===== config.mk =====
export PLATFORM = asap7
export DESIGN_NAME = uart_tx_fifo
export DESIGN_NICKNAME = d
export VERILOG_FILES = /design/src/rtl/uart_tx_fifo.sv
export SDC_FILE = /design/constraint.sdc
export NUM_CORES = 1
export LEC_CHECK = 0
export BUFFER_PORTS_ARGS = -buffer_cell BUFx3_ASAP7_75t_R
export CAP_MARGIN = 20
export CORE_ASPECT_RATIO = 1.25
export CORE_UTILIZATION = 45
export CORNER = WC
export CTS_CLUSTER_SIZE = 16
export DETAILED_ROUTE_END_ITERATION = 10
export GPL_TIMING_DRIVEN = 0
export PLACE_DENSITY = 0.62
export SETUP_SLACK_MARGIN = 40.0
export SYNTH_ARGS = -nofsm -noshare
export SYNTH_HDL_FRONTEND = slang
export SYNTH_SLANG_ARGS = --single-unit
export TNS_END_PERCENT = 20

===== constraint.sdc =====
# times in ps, capacitances in fF
create_clock -name clk -period 710 [get_ports clk]
set_input_delay 71 -clock clk [delete_from_list [all_inputs] [get_ports clk]]
set_output_delay 71 -clock clk [all_outputs]
set_load 1 [all_outputs]

===== src/rtl/uart_tx_fifo.sv =====
// Byte FIFO feeding a UART transmitter: buffers host writes and hands them out one at a time
// via start_tx/data_in, paced by tx_busy/tx_done. Define UART_TX_FIFO_OVF_FLAG_EN for a sticky overflow flag.
module uart_tx_fifo #(
  parameter int DEPTH  = 16,
  parameter int ADDR_W = 4
) (
  input  logic              clk,
  input  logic              rst_n,
  input  logic              wr_en,
  input  logic [7:0]        wr_data,
  output logic              full,
  output logic              empty,
  output logic [ADDR_W:0]   count,
  output logic              overflow,
  input  logic              ovf_clr,
  output logic              start_tx,
  output logic [7:0]        data_in,
  input  logic              tx_busy,
  input  logic              tx_done
);

  typedef enum logic [1:0] {S_IDLE, S_REQ, S_WAIT} state_t;

  localparam logic [ADDR_W:0]   LP_DEPTH = (ADDR_W+1)'(DEPTH);
  localparam logic [ADDR_W:0]   LP_ONE   = (ADDR_W+1)'(1);
  localparam logic [ADDR_W-1:0] LP_INC   = ADDR_W'(1);

  logic [7:0]        r_mem [DEPTH];
  logic [ADDR_W-1:0] r_wp, r_rp;
  logic [ADDR_W:0]   r_count;
  logic [7:0]        r_data;
  state_t            r_state, w_next;
  logic              w_pop, w_push, w_full, w_empty;

  assign w_full   = (r_count == LP_DEPTH);
  assign w_empty  = (r_count == '0);
  // A pop frees a slot on the same edge, so a write into a full FIFO still lands.
  assign w_push   = wr_en && (!w_full || w_pop);

  assign full     = w_full;
  assign empty    = w_empty;
  assign count    = r_count;
  assign data_in  = r_data;
  assign start_tx = (r_state == S_REQ);

  always_ff @(posedge clk or negedge rst_n) begin
    if (!rst_n) r_state <= S_IDLE;
    else        r_state <= w_next;
  end

  always_comb begin
    w_next = r_state;
    w_pop  = 1'b0;
    case (r_state)
      S_IDLE: if (!w_empty && !tx_busy) begin
        w_pop  = 1'b1;
        w_next = S_REQ;
      end
      S_REQ:  if (tx_busy) w_next = S_WAIT;
      S_WAIT: if (tx_done) w_next = S_IDLE;
      default: w_next = S_IDLE;
    endcase
  end

  // Storage is not reset; pointers and count define what is valid.
  always_ff @(posedge clk) begin
    if (w_push) r_mem[r_wp] <= wr_data;
  end

  always_ff @(posedge clk or negedge rst_n) begin
    if (!rst_n) begin
      r_wp    <= '0;
      r_rp    <= '0;
      r_count <= '0;
      r_data  <= 8'h00;
    end else begin
      if (w_push) r_wp <= r_wp + LP_INC;
      if (w_pop) begin
        r_rp   <= r_rp + LP_INC;
        r_data <= r_mem[r_rp];
      end
      case ({w_push, w_pop})
        2'b10:   r_count <= r_count + LP_ONE;
        2'b01:   r_count <= r_count - LP_ONE;
        default: r_count <= r_count;
      endcase
    end
  end

`ifdef UART_TX_FIFO_OVF_FLAG_EN
  logic w_drop;
  logic r_ovf;
  assign w_drop = wr_en && w_full && !w_pop;

  // A drop coinciding with a clear keeps the flag set.
  always_ff @(posedge clk or negedge rst_n) begin
    if (!rst_n)       r_ovf <= 1'b0;
    else if (w_drop)  r_ovf <= 1'b1;
    else if (ovf_clr) r_ovf <= 1'b0;
  end
  assign overflow = r_ovf;
`else
  logic w_unused_ovf_clr;
  assign w_unused_ovf_clr = ovf_clr;
  assign overflow = 1'b0;
`endif

endmodule


---- Yosys cells after proc, flatten, opt, wreduce, memory -nomap -nowiden ----
Memories as Yosys holds them, arrays and structs flattened. A register that Yosys moved wholly into a read port is not among the register bits.
Cells that the tools add are included.
storage, ports and cells
  register bits ........................... 15
  output and inout port bits .............. 17
  bits in writable memories ............... 128
  memories ................................ 1
  word-level logic and storage cells ...... 37
memories
  memory  depth  width  rd ports  clocked after memory_dff  write ports  RTL line  source
  r_mem   16     8      1         1                         1            28        logic [7:0] r_mem [DEPTH];
operators by class
  mux-type cells .......................... 9
  reduce and logical (&&, ||, !) cells .... 11
  add/subtract/negate cells ............... 4
  equal/unequal tests ..................... 8
operators with widths
  cell                                                                 number
  5-bit case mux with 2 select lines                                   1
  4-bit by 1-bit adder with 4-bit output (second input constant)       2
  2-bit two-way mux                                                    3
  2-bit case mux with 3 select lines                                   1
  5-bit by 1-bit adder with 5-bit output (second input constant)       1
  5-bit == test (second input constant)                                1
  5-bit logical NOT                                                    1
  5-bit by 1-bit subtractor with 5-bit output (second input constant)  1
  2-bit by 1-bit == test with 1-bit output (second input constant)     2
  2-bit == test (second input constant)                                2
  1-bit logical NOT                                                    4
  1-bit two-way mux                                                    4
  2-bit != test (second input constant)                                2
  3-bit AND reduction                                                  1
  1-bit logical AND                                                    2
  2-bit logical NOT                                                    1
  2-bit by 1-bit != test with 1-bit output (second input constant)     1
  2-bit nonzero test                                                   1
  1-bit logical OR                                                     1

---- Logic depth before layout (Yosys ltp) ----
Gate-level depths: netlist of run 1.
  depth after elaboration ................. 9
  mapped depth ............................ 10

---- Worst setup path before layout of run 1 ----
Ideal clock, no wire load.
  path kind ............................... flip-flop to flip-flop
  start point ............................. reg r_count[3], in the netlist count[3]
  end point ............................... reg r_count[3], in the netlist count[3]
  cell stages (with the launch flop) ...... 11
  data arrival time ....................... 536.4 ps
  setup time .............................. 34.6 ps
  slack ................................... 139.0 ps
  path through ............................ DFFASRHQNx1 AND5x2 OR4x2 NOR2x2 FAx1 INVx1 FAx1 INVx1 AND4x1 AO21x1 XNOR2x2
between the ends
  longest elaborated chain between the ends .. 9
  elaborated cells between the ends (all ways) .. 15
  those cells by class .................... 2 x add/sub; 3 x eq/ne; 3 x mux; 7 x reduce/logical
RTL lines
  item                                                                              RTL line  source
  start, declared                                                                   30        logic [ADDR_W:0] r_count;
  start signal, assigned                                                            83        2'b10: r_count <= r_count + LP_ONE;
  start signal, assigned                                                            84        2'b01: r_count <= r_count - LP_ONE;
  start signal, assigned                                                            85        default: r_count <= r_count;
  5-bit logical NOT (*)                                                             36        assign w_empty = (r_count == '0);
  net empty                                                                         12        output logic empty,
  1-bit logical NOT (*)                                                             55        S_IDLE: if (!w_empty && !tx_busy) begin
  1-bit logical AND (*)                                                             55
  1-bit two-way mux (*)                                                             55
  1-bit two-way mux (*)                                                             54        case (r_state)
  1-bit logical OR                                                                  38        assign w_push = wr_en && (!w_full || w_pop);
  1-bit logical AND                                                                 38
  2-bit by 1-bit == test with 1-bit output / 2-bit == test (equally long branches)  82        case ({w_push, w_pop})
  5-bit case mux with 2 select lines / 2-bit nonzero test (equally long branches)   -
Mark *: on every way through the listed nets, which the timed path passes. The rest lies on a longest branch.
A chain may end at the register's enable or synchronous reset.

---- Final worst setup path of run 1 ----
  start point ............................. reg r_count[3], in the netlist count[3]
  end point ............................... reg r_count[3], in the netlist count[3]
between the ends
  longest elaborated chain between the ends .. 9
  elaborated cells between the ends (all ways) .. 15
  those cells by class .................... 2 x add/sub; 3 x eq/ne; 3 x mux; 7 x reduce/logical
RTL lines
  item                                                                              RTL line
  5-bit logical NOT                                                                 36
  1-bit logical NOT                                                                 55
  1-bit logical AND                                                                 55
  1-bit two-way mux                                                                 55
  1-bit two-way mux                                                                 54
  1-bit logical OR                                                                  38
  1-bit logical AND                                                                 38
  2-bit by 1-bit == test with 1-bit output / 2-bit == test (equally long branches)  82
  5-bit case mux with 2 select lines / 2-bit nonzero test (equally long branches)   -
Parallel ways exist; a longest one is shown, timed or not.

==> out/metrics.cfg, run 1 <==
[status]
status = completed

[cts]
cts_buffers = 17
clk_pin_slew_ps = 27
clkLatencyLatePin_ps = 127
tritoncts = built
h-tree-depth = 4
cts_resized = 0
cts_setup_buffers = 0
clockRootBuffer = BUFx4
clock_path_buffers = 2
ctsHoldBuffers = 12
cts_sinks = 151

[sta]
worstMarginPinSlew_ps = 171.2
tns_ps = 0
drv_slew = 0
rsz0062_at_grt = false
worst_slack_ps = 101.8
fin_hold_ws_ps = 7.355
hold_viol = 0
skew_ps = 9.615
min_period_over_period_pct = 85.67
slew_headroom_pct = 46.50
final-setup-viol-count = 0
layout_min_cycle_time_ps = 608.2
fmax_mhz = 1644

[synth]
syn_area_per_cell_sq_um = 0.1352
ys_warn_count = 1
syn_inst = 795
synth_area_sq_um = 107.5
synth_common_cells = NAND2x1 (141), OA21x2 (130), DFFHQNx1 (128), AO21x1 (58), INVx1 (53)
ys_ff_latch = 151
async_flop_share_pct = 15.23
netlist.area_leader.share_pct = 34.72
netlist_top_cells_area = DFFHQNx1 (35%), OA21x2 (12%), NAND2x1 (11%)
ys.flop_type = DFFHQNx1
yosysTopAreaCell = DFFHQNx1
yosysUniqueCellTypes = 34
synth-seq-area-share_pct = 42.83
yosysMostFrequentCell = NAND2x1

[global_route]
grt_pass1_wl_mm = 3.748
grt_pass1_vias = 6662
grt_use_m3_pct = 22.04
m2_usage_pct = 23.03
grt_max_degree = 24
use_m4_pct = 2.048
top_usage_layer = M2
gr-usage-all-layers_pct = 10.17
grt_overflow_total = 0

[die]
ios = 31
die_x_um = 15.83
core_area_sq_um = 234.2
die_y_um = 19.28
rows = 63
start_util_pct = 45.90
die_area_sq_um = 305.1

[drt]
wl_per_cell_um = 2.457
initialDrtViolationCount = 140
routed_wirelength_mm = 2.494
via_per_inst = 7.214
post-route-drc-count = 0
drt_first_pass_iters = 4
vias = 7322
ant_nets = 0

[power]
p_sw_share_pct = 32.88
switching_power_uw = 397.1
seqPwrFrac_pct = 36.8
p_per_area_nw_per_um2 = 9850
p_clk_share_pct = 18.7
intPower_uw = 809.2
p_leak_nw = 1393
power.total_mw = 1.208
combPwrFrac_pct = 44.5
vdd_drop_max_v = 0.003437

[worst_setup_path]
start_kind = flop
crit_start = count[3]$_DFFE_PN0P_
path_class = reg -> reg
worst-endpoint-arrival_ps = 709
crit_chain = AND5x2, OR4x2, NOR2x2, FAx1, INVx1, FAx1, INVx1, AND4x1, AO21x1, XNOR2x2
cp_slowest_cell = DFFASRHQNx1
reg2reg_from = count[3]$_DFFE_PN0P_
critPathCaptureType = flop
slowest_delay_ps = 124
crit_fanout = 7
worstPathRequired_ps = 810

[placed_design]
dp_hpwl_mm = 1.880
place_inst = 971
port_buffers = 28
place_ws_ps = 103.6
routabilityCongestion = 0.5774

[final_layout]
num_antenna_cells = 0
layout.nets = 892
layout.cells.non_filler = 1015
synthToLayoutAreaGrowth_pct = 14.04
layout-drive-gt1-share_pct = 41.51

[worst_hold_path]
hold_class = in -> reg
min_from = tx_busy

[job]
drv_cap = 0

[critical path: cells and delay by family (launching register included)]
family | cells | cell delay [ps]
AND/OR/NAND/NOR | 4 | 256
flip-flops | 1 | 124
adder cells (fa/ha/maj) | 2 | 87
buffers and inverters | 2 | 52
XOR/XNOR | 1 | 34
AO/OA/AOI/OAI | 1 | 27
[final timing paths]
path / endpoint / cells after the start / slack, ps
max: count[3]$_DFFE_PN0P_ / 10 / 102
min: r_state[0]$_DFFE_PN0P_ / 4 / 7
max reg2reg: count[3]$_DFFE_PN0P_ / 10 / 102
min reg2reg: r_mem[10][5]$_DFFE_PP_ / 2 / 96
max in group asynchronous: r_wp[1]$_DFFE_PN0P_ / 3 / 641
min in group asynchronous: data_in[2]$_DFFE_PN0P_ / 3 / 17
[stage by stage]
stage	area (sq um)	util, %
CTS	122.6	52.34
global placement	114.6	48.93
finish	122.6	52.34
detailed placement	114.6	48.93
floorplan	108.5	-
global route	122.6	52.34
[power by group through the flow]
stage	Clock, mW	Combinational [mW]	Sequential, mW
finish	0.226	0.537	0.445
global route	0.232	0.561	0.451
CTS	0.226	0.536	0.445
detailed placement	0	0.532	0.451
global placement	0	0.528	0.450
floorplan	0	0.451	0.442
[cell type report]
class | count | area (sq um)
flip-flops and latches | 151 | 46.04
plain buffers | 64 | 6.255
clock buffers | 23 | 5.526
repair buffers | 40 | 3.324
inverters | 54 | 2.377
multi-input cells | 524 | 52.75
tie cells | 24 | 1.050
well taps | 126 | 3.674
fillers | 1172 | 111.6
clock inverters | 9 | 1.604
[cell families after synthesis]
| group | Yosys count | share of synthesized area (%) |
|---|---|---|
| xor gates and xnor gates | 10 | 1.532 |
| buffers and inverters | 118 | 8.028 |
| other | 2 | 0.08137 |
| AOI/OAI and AO/OA | 259 | 26.15 |
| and+or+nand+nor | 253 | 21.01 |
| DFF | 151 | 42.83 |
| adders and majority gates | 2 | 0.3797 |
[registers in the layout, summed over array words and instances (netlist names)]
name     count
r_mem      128
data_in      8
count        5
r_rp         4
r_wp         4
r_state      2
[metal layers]
layer  wire (um)  share of wire [%]
M7             0                  0
M6             0                  0
M5            31                1.2
M4           164                6.6
M3          1327                 53
M2           970                 39
[cells in the final DEF, fill, tap and decap left out, types with 2 or more instances in the layout]
| cell | instances |
|---|---|
| OR4x1 | 4 |
| AO221x1 | 16 |
| BUFx12f | 3 |
| OA211x2 | 22 |
| INVx1 | 53 |
| BUFx10 | 18 |
| AND4x1 | 3 |
| AND3x1 | 12 |
| OAI22x1 | 8 |
| NAND2x1 | 141 |
| AOI22x1 | 2 |
| NOR2x1 | 5 |
| NOR2x2 | 2 |
| FAx1 | 2 |
| OR3x1 | 29 |
| TIEHIx1 | 23 |
| OR2x2 | 7 |
| BUFx2 | 47 |
| INVx6 | 4 |
| XNOR2x2 | 7 |
| AO21x2 | 7 |
| BUFx24 | 4 |
| CKINVDCx5p33 | 2 |
| AO21x1 | 58 |
| DFFASRHQNx1 | 23 |
| AO211x2 | 7 |
| OA21x2 | 130 |
| AND2x2 | 48 |
| BUFx3 | 43 |
| XNOR2x1 | 3 |
| BUFx6f | 11 |
| AOI21x1 | 8 |
| DFFHQNx1 | 128 |
(Power assumes the default switching activity.)
==> run 2, diff against run 1 <==
--- a/config.mk
+++ b/config.mk
@@ -5,7 +5,7 @@
 export SDC_FILE = /design/constraint.sdc
 export NUM_CORES = 1
 export LEC_CHECK = 0
-export BUFFER_PORTS_ARGS = -buffer_cell BUFx3_ASAP7_75t_R
+export BUFFER_PORTS_ARGS = -buffer_cell BUFx2_ASAP7_75t_R
 export CAP_MARGIN = 20
 export CORE_ASPECT_RATIO = 1.25
 export CORE_UTILIZATION = 45
==> run 2 against run 1 <==
Effect of this change:
- core utilization is 0.75 points lower
- power is 2.7% lower
- highest routed layer unchanged
- die area stayed put
- clock skew is 0.15 ps higher
- critical path type unchanged
- critical path depth stayed put
- largest cell class unchanged
- combinational power is 0.7% lower
- clock-buffer cell count is 1 lower
- largest power group unchanged
==> out/metrics.cfg, run 2 (synthesized netlist as in run 1, its figures left out) <==
[sta]
hold_viol = 0  ; unchanged
skew_ps = 9.765  ; was 9.615 ps
worstMarginPinSlew_ps = 109.2  ; was 171.2 ps
layout_min_cycle_time_ps = 611.7  ; was 608.2 ps
tns_ps = 0  ; unchanged
rsz0062_at_grt = false  ; unchanged
drv_slew = 0  ; unchanged
min_period_over_period_pct = 86.15  ; was 85.67%
worst_slack_ps = 98.35  ; was 101.8 ps
final-setup-viol-count = 0  ; unchanged
fmax_mhz = 1635  ; was 1644 MHz
slew_headroom_pct = 65.88  ; was 46.50%

[global_route]
grt_overflow_total = 0  ; unchanged
grt_pass1_vias = 6724  ; was 6662
grt_pass1_wl_mm = 3.744  ; was 3.748 mm
grt_max_degree = 17  ; was 24
gr-usage-all-layers_pct = 10.13  ; was 10.17%

[final_layout]
final_cell_mix = NAND2x1 (141), OA21x2 (130), DFFHQNx1 (128)  ; unchanged
layout-drive-gt1-share_pct = 41.64  ; was 41.51%
synthToLayoutAreaGrowth_pct = 12.41  ; was 14.04%
largest-register = r_mem  ; unchanged
mostFrequentLayoutCell = NAND2x1  ; unchanged
layout.cells.non_filler = 1017  ; was 1015
largest_reg_flops = 128  ; unchanged
layout.nets = 894  ; was 892
num_antenna_cells = 0  ; unchanged
finalInstanceArea_sq_um = 120.9  ; was 122.6 sq um
fillers = 1207  ; was 1172

[die]
die_x_um = 15.83  ; unchanged
die_area_sq_um = 305.1  ; unchanged
start_util_pct = 45.90  ; unchanged
rows = 63  ; unchanged
die_y_um = 19.28  ; unchanged
ios = 31  ; unchanged
core_area_sq_um = 234.2  ; unchanged

[cts]
ctsHoldBuffers = 12  ; unchanged
tritoncts = built  ; unchanged
clkLatencyLatePin_ps = 126  ; was 127 ps
cts_sinks = 151  ; unchanged
clk_pin_slew_ps = 25  ; was 27 ps
cts_resized = 0  ; unchanged
h-tree-depth = 4  ; unchanged
clockRootBuffer = BUFx4  ; unchanged
cts_buffers = 17  ; unchanged
cts_setup_buffers = 0  ; unchanged
clock_path_buffers = 2  ; unchanged

[worst_setup_path]
start_kind = flop  ; unchanged
worst-endpoint-arrival_ps = 710  ; was 709 ps
path_depth = 10  ; unchanged
worstPathRequired_ps = 808  ; was 810 ps
crit_fanout = 7  ; unchanged
slowest_delay_ps = 124  ; about the same
cp_slowest_cell = DFFASRHQNx1  ; unchanged
path_class = reg -> reg  ; unchanged
cp_num_buf_inv = 2  ; unchanged
regToRegSetupSlack_ps = 98  ; was 102 ps
crit_chain = AND5x2, OR4x2, NOR2x2, FAx1, INVx1, FAx1, INVx1, AND4x1, AO21x1, XNOR2x2  ; unchanged
reg2reg_to = count[3]$_DFFE_PN0P_  ; unchanged
critPathCaptureType = flop  ; unchanged
reg2reg_from = count[3]$_DFFE_PN0P_  ; unchanged
r2r_cells = 10  ; unchanged
crit_start = count[3]$_DFFE_PN0P_  ; unchanged
cp-endpoint = count[3]$_DFFE_PN0P_  ; unchanged
crit_family = simple AND/OR/NAND/NOR gates  ; unchanged

[drt]
post-route-drc-count = 0  ; unchanged
via_per_inst = 7.137  ; was 7.214
vias = 7258  ; was 7322
wl_per_cell_um = 2.459  ; was 2.457 um
initialDrtViolationCount = 111  ; was 140
routed_wirelength_mm = 2.501  ; was 2.494 mm
drt_first_pass_iters = 4  ; unchanged
ant_nets = 0  ; unchanged

[power]
p_leak_nw = 1358  ; was 1393 nW
vdd_drop_max_v = 0.003250  ; was 0.003437 V
p_per_area_nw_per_um2 = 9723  ; was 9850 nW/um^2

[job]
drv_cap = 0  ; unchanged

[placed_design]
place_ws_ps = 99.00  ; was 103.6 ps
port_buffers = 28  ; unchanged
routabilityCongestion = 0.5741  ; was 0.5774
dp_hpwl_mm = 1.889  ; was 1.880 mm
place_area_sq_um = 114.2  ; was 114.6 sq um
place_inst = 971  ; unchanged

[status]
status = completed  ; unchanged

[worst_hold_path]
hold_depth = 4  ; unchanged
hold_class = in -> reg  ; unchanged
min_from = tx_busy  ; unchanged

-- run 2: cell count changes in the layout (fill, tap and decap cells not counted), moves of 2 or more --
cell / before / now
BUFx2: 47 / 77
BUFx3: 43 / 15
BUFx24: 4 / 2
BUFx4f: 0 / 2
CKINVDCx5p33: 2 / 0
INVx3: 1 / 4
-- run 2: how the worst min path moves through the flow --
stage | slack (ps) | to
2_1_floorplan | 43 | count[0]$_DFFE_PN0P_
4_1_cts | 0.8 | r_mem[5][6]$_DFFE_PP_
3_3_place_gp | 95 | r_mem[9][3]$_DFFE_PP_
6_report | 15 | r_state[0]$_DFFE_PN0P_
5_1_grt | 10 | r_state[0]$_DFFE_PN0P_
3_5_place_dp | 95 | r_mem[9][3]$_DFFE_PP_
-- run 2: cell type report --
cell class	instances	area (sq um)	share of cell area [%]
well taps	126	3.674	3.040
clock buffers	22	4.680	3.873
inverters	54	2.377	1.966
clock inverters	10	0.9623	0.7962
multi-input cells	524	52.75	43.65
plain buffers	64	6.255	5.176
repair buffers	42	3.062	2.533
tie cells	24	1.050	0.8686
flip-flops and latches	151	46.04	38.10
-- run 2: worst reg2reg max path, delay by kind of cell, from the launching register on --
kind,cells,stage delay [ps]
AOI/OAI and AO/OA,1,28
xor gates and xnor gates,1,35
adders and majority gates,2,87
buffers and inverters,2,54
DFF,1,124
and+or+nand+nor,4,259
-- run 2: metal layers --
metal / up-vias / wire length [um] / global-route usage, %
M7: - / 0 / 0
M6: 0 / 0 / 0
M5: 0 / 43 / 2.243
M4: 24 / 187 / 2.192
M3: 351 / 1327 / 22.02
M2: 4084 / 942 / 22.50
M1: 2799 / - / -
-- run 2: per-stage QoR --
stage          power (mW)  util [%]  hold slack (ps)
2_1_floorplan      0.8924         -            42.75
3_3_place_gp       0.9729     48.75            95.37
3_5_place_dp       0.9790     48.75            94.95
4_1_cts             1.175     51.53           0.8378
5_1_grt             1.210     51.60            10.18
6_report            1.175     51.60            14.73
-- run 2: power breakdown --
group / switching, mW / internal, mW
clock network: 0.0826 / 0.115
registers: 0.0693 / 0.375
logic: 0.240 / 0.292
==> run 3, diff against run 2 <==
--- a/config.mk
+++ b/config.mk
@@ -8,12 +8,13 @@
 export BUFFER_PORTS_ARGS = -buffer_cell BUFx2_ASAP7_75t_R
 export CAP_MARGIN = 20
 export CORE_ASPECT_RATIO = 1.25
-export CORE_UTILIZATION = 45
+export CORE_MARGIN = 1
+export CORE_UTILIZATION = 49
 export CORNER = WC
 export CTS_CLUSTER_SIZE = 16
 export DETAILED_ROUTE_END_ITERATION = 10
 export GPL_TIMING_DRIVEN = 0
-export PLACE_DENSITY = 0.62
+export PLACE_DENSITY = 0.67
 export SETUP_SLACK_MARGIN = 40.0
 export SYNTH_ARGS = -nofsm -noshare
 export SYNTH_HDL_FRONTEND = slang
==> constraint.sdc (replaced) <==
# times in ps, capacitances in fF
create_clock -name clk -period 710 [get_ports clk]
set_input_delay 71 -clock clk [delete_from_list [all_inputs] [get_ports clk]]
set_output_delay 71 -clock clk [all_outputs]
set_load 10 [all_outputs]
==> run 3 against run 2 <==
Effect of this change:
- die area is 7.2% lower
- critical endpoint unchanged
- non-clock buffer count is 3 lower
- final area is 0.58% lower
- global-route usage is 0.18 points higher
- first-iteration DRC count is 0.90% lower
- clock-buffer cell count is 1 higher
- core utilization is 3.8 points higher
- clock skew is 1.8 ps lower
==> out/metrics.cfg, run 3 (synthesized netlist as in run 1, its figures left out) <==
[worst_setup_path]
crit_chain = AND5x2, OR4x2, NOR2x2, FAx1, INVx1, FAx1, INVx1, AND4x1, AO21x1, XNOR2x2  ; unchanged
slowest_delay_ps = 125  ; was 124 ps
worstPathRequired_ps = 800  ; was 808 ps
critPathCaptureType = flop  ; unchanged
worst-endpoint-arrival_ps = 705  ; was 710 ps
cp_slowest_cell = DFFASRHQNx1  ; unchanged
start_kind = flop  ; unchanged
crit_fanout = 7  ; unchanged
path_class = reg -> reg  ; unchanged
cp_num_buf_inv = 2  ; unchanged
regToRegSetupSlack_ps = 96  ; was 98 ps
crit_family = simple AND/OR/NAND/NOR gates  ; unchanged

[power]
vdd_drop_max_v = 0.002776  ; was 0.003250 V
p_per_area_nw_per_um2 = 9933  ; was 9723 nW/um^2
p_leak_nw = 1346  ; was 1358 nW
combPwrFrac_pct = 47.1  ; was 45.3%
seqPwrFrac_pct = 37.3  ; was 37.8%
switching_power_uw = 416.7  ; was 391.6 uW
p_sw_share_pct = 34.91  ; was 33.33%
p_clk_share_pct = 15.6  ; was 16.8%
intPower_uw = 775.4  ; was 782.1 uW

[job]
drv_cap = 0  ; unchanged

[die]
start_util_pct = 49.54  ; was 45.90%
die_y_um = 18.56  ; was 19.28 um
die_area_sq_um = 283.0  ; was 305.1 sq um
die_x_um = 15.25  ; was 15.83 um
rows = 61  ; was 63
ios = 31  ; unchanged
core_area_sq_um = 217.0  ; was 234.2 sq um

[sta]
slew_headroom_pct = 58.98  ; was 65.88%
worstMarginPinSlew_ps = 131.3  ; was 109.2 ps
fmax_mhz = 1628  ; was 1635 MHz
tns_ps = 0  ; unchanged
skew_ps = 7.940  ; was 9.765 ps
rsz0062_at_grt = false  ; unchanged
drv_slew = 0  ; unchanged
fin_hold_ws_ps = 6.509  ; was 14.73 ps
final-setup-viol-count = 0  ; unchanged
min_period_over_period_pct = 86.53  ; was 86.15%
hold_viol = 0  ; unchanged
layout_min_cycle_time_ps = 614.4  ; was 611.7 ps

[drt]
routed_wirelength_mm = 2.375  ; was 2.501 mm
wl_per_cell_um = 2.351  ; was 2.459 um
vias = 7234  ; was 7258
ant_nets = 0  ; unchanged
post-route-drc-count = 0  ; unchanged
initialDrtViolationCount = 110  ; was 111
via_per_inst = 7.162  ; was 7.137
drt_first_pass_iters = 4  ; unchanged

[final_layout]
layout.nets = 891  ; was 894
num_antenna_cells = 0  ; unchanged
synthToLayoutAreaGrowth_pct = 11.76  ; was 12.41%
largest_reg_flops = 128  ; unchanged
final_cell_mix = NAND2x1 (141), OA21x2 (130), DFFHQNx1 (128)  ; unchanged
largest-register = r_mem  ; unchanged
mostFrequentLayoutCell = NAND2x1  ; unchanged
fillers = 1108  ; was 1207
layout-drive-gt1-share_pct = 41.44  ; was 41.64%

[cts]
tritoncts = built  ; unchanged
cts_setup_buffers = 0  ; unchanged
clk_pin_slew_ps = 24  ; was 25 ps
cts_resized = 0  ; unchanged
clockRootBuffer = BUFx4  ; unchanged
cts_buffers = 17  ; unchanged
clkLatencyLatePin_ps = 124  ; was 126 ps
cts_sinks = 151  ; unchanged
h-tree-depth = 4  ; unchanged
clock_path_buffers = 2  ; unchanged

[placed_design]
routabilityCongestion = 0.5773  ; was 0.5741
port_buffers = 28  ; unchanged
dp_hpwl_mm = 1.756  ; was 1.889 mm

[global_route]
grt_max_degree = 18  ; was 17
gr-usage-all-layers_pct = 10.31  ; was 10.13%
grt_pass1_vias = 6672  ; was 6724
grt_overflow_total = 0  ; unchanged
grt_pass1_wl_mm = 3.609  ; was 3.744 mm

[status]
status = completed  ; unchanged

[worst_hold_path]
hold_class = in -> reg  ; unchanged

==> run 3: cell count changes in the layout (fill, tap and decap cells not counted) <==
cell    previous run  this run
INVx6              4         0
BUFx4f             2         0
INVx4              0         2
BUFx10            17        18
BUFx2             77        76
BUFx24             2         1
BUFx8              0         1
INVx3              4         5
==> run 3: final cells by class <==
class / count / area, sq um / area share [%]
multi-input combinational: 524 / 52.75 / 43.90
sequential: 151 / 46.04 / 38.32
buffer: 64 / 6.255 / 5.206
clock buffer: 23 / 4.534 / 3.774
tap: 122 / 3.558 / 2.961
timing repair buffer: 39 / 2.843 / 2.366
inverter: 54 / 2.377 / 1.978
tie: 24 / 1.050 / 0.8737
clock inverter: 9 / 0.7436 / 0.6189
==> run 3: routing by layer <==
| layer | track usage [%] | wire [um] |
|---|---|---|
| M7 | 0 | 0 |
| M6 | 0 | 0 |
| M2 | 23.56 | 938 |
| M4 | 2.100 | 168 |
| M5 | 1.904 | 26 |
| M3 | 22.34 | 1242 |
==> run 3: path summary, 6_finish.rpt <==
check                                            start                      to  cells after the start
worst max register to register    count[2]$_DFFE_PN0P_    count[3]$_DFFE_PN0P_                     10
worst min register to register  r_mem[14][6]$_DFFE_PP_  r_mem[14][6]$_DFFE_PP_                      2
max in group asynchronous                        rst_n    count[4]$_DFFE_PN0P_                      4
worst min-delay path                        wr_data[7]   r_mem[3][7]$_DFFE_PP_                      2
min in group asynchronous                        rst_n    count[3]$_DFFE_PN0P_                      3
worst max-delay path              count[2]$_DFFE_PN0P_    count[3]$_DFFE_PN0P_                     10
==> run 3: worst reg2reg max path, stage by stage (launching register included) <==
cell         delay [ps]
DFFASRHQNx1         125
AND5x2               74
OR4x2                92
NOR2x2               44
FAx1                 50
INVx1                31
FAx1                 37
INVx1                21
AND4x1               45
AO21x1               27
XNOR2x2              35
==> run 3: power by group through the flow <==
stage | Clock (mW) | Sequential (mW) | Combinational (mW)
after floorplan | 0 | 0.442 | 0.487
after global placement | 0 | 0.450 | 0.553
after detailed placement | 0 | 0.451 | 0.559
after CTS | 0.187 | 0.445 | 0.561
after global routing | 0.193 | 0.451 | 0.585
final | 0.186 | 0.446 | 0.562
==> run 3: through the flow <==
stage               worst slack, ps  power, mW  instances  util [%]  area (sq um)
floorplan                     96.68     0.9288        817         -         108.5
global placement              111.5      1.003        967     52.57         114.1
detailed placement            102.8      1.010        967     52.57         114.1
CTS                           93.82      1.194       1003     55.13         119.6
global route                  80.45      1.229       1010     55.37         120.2
finish                        95.62      1.193       1010     55.37         120.2
==> run 3: what timing repair did <==
action                                  CTS  global route
endpoints found under the setup margin    0             0
endpoints found under the hold margin    25            19
hold buffers                              4             7
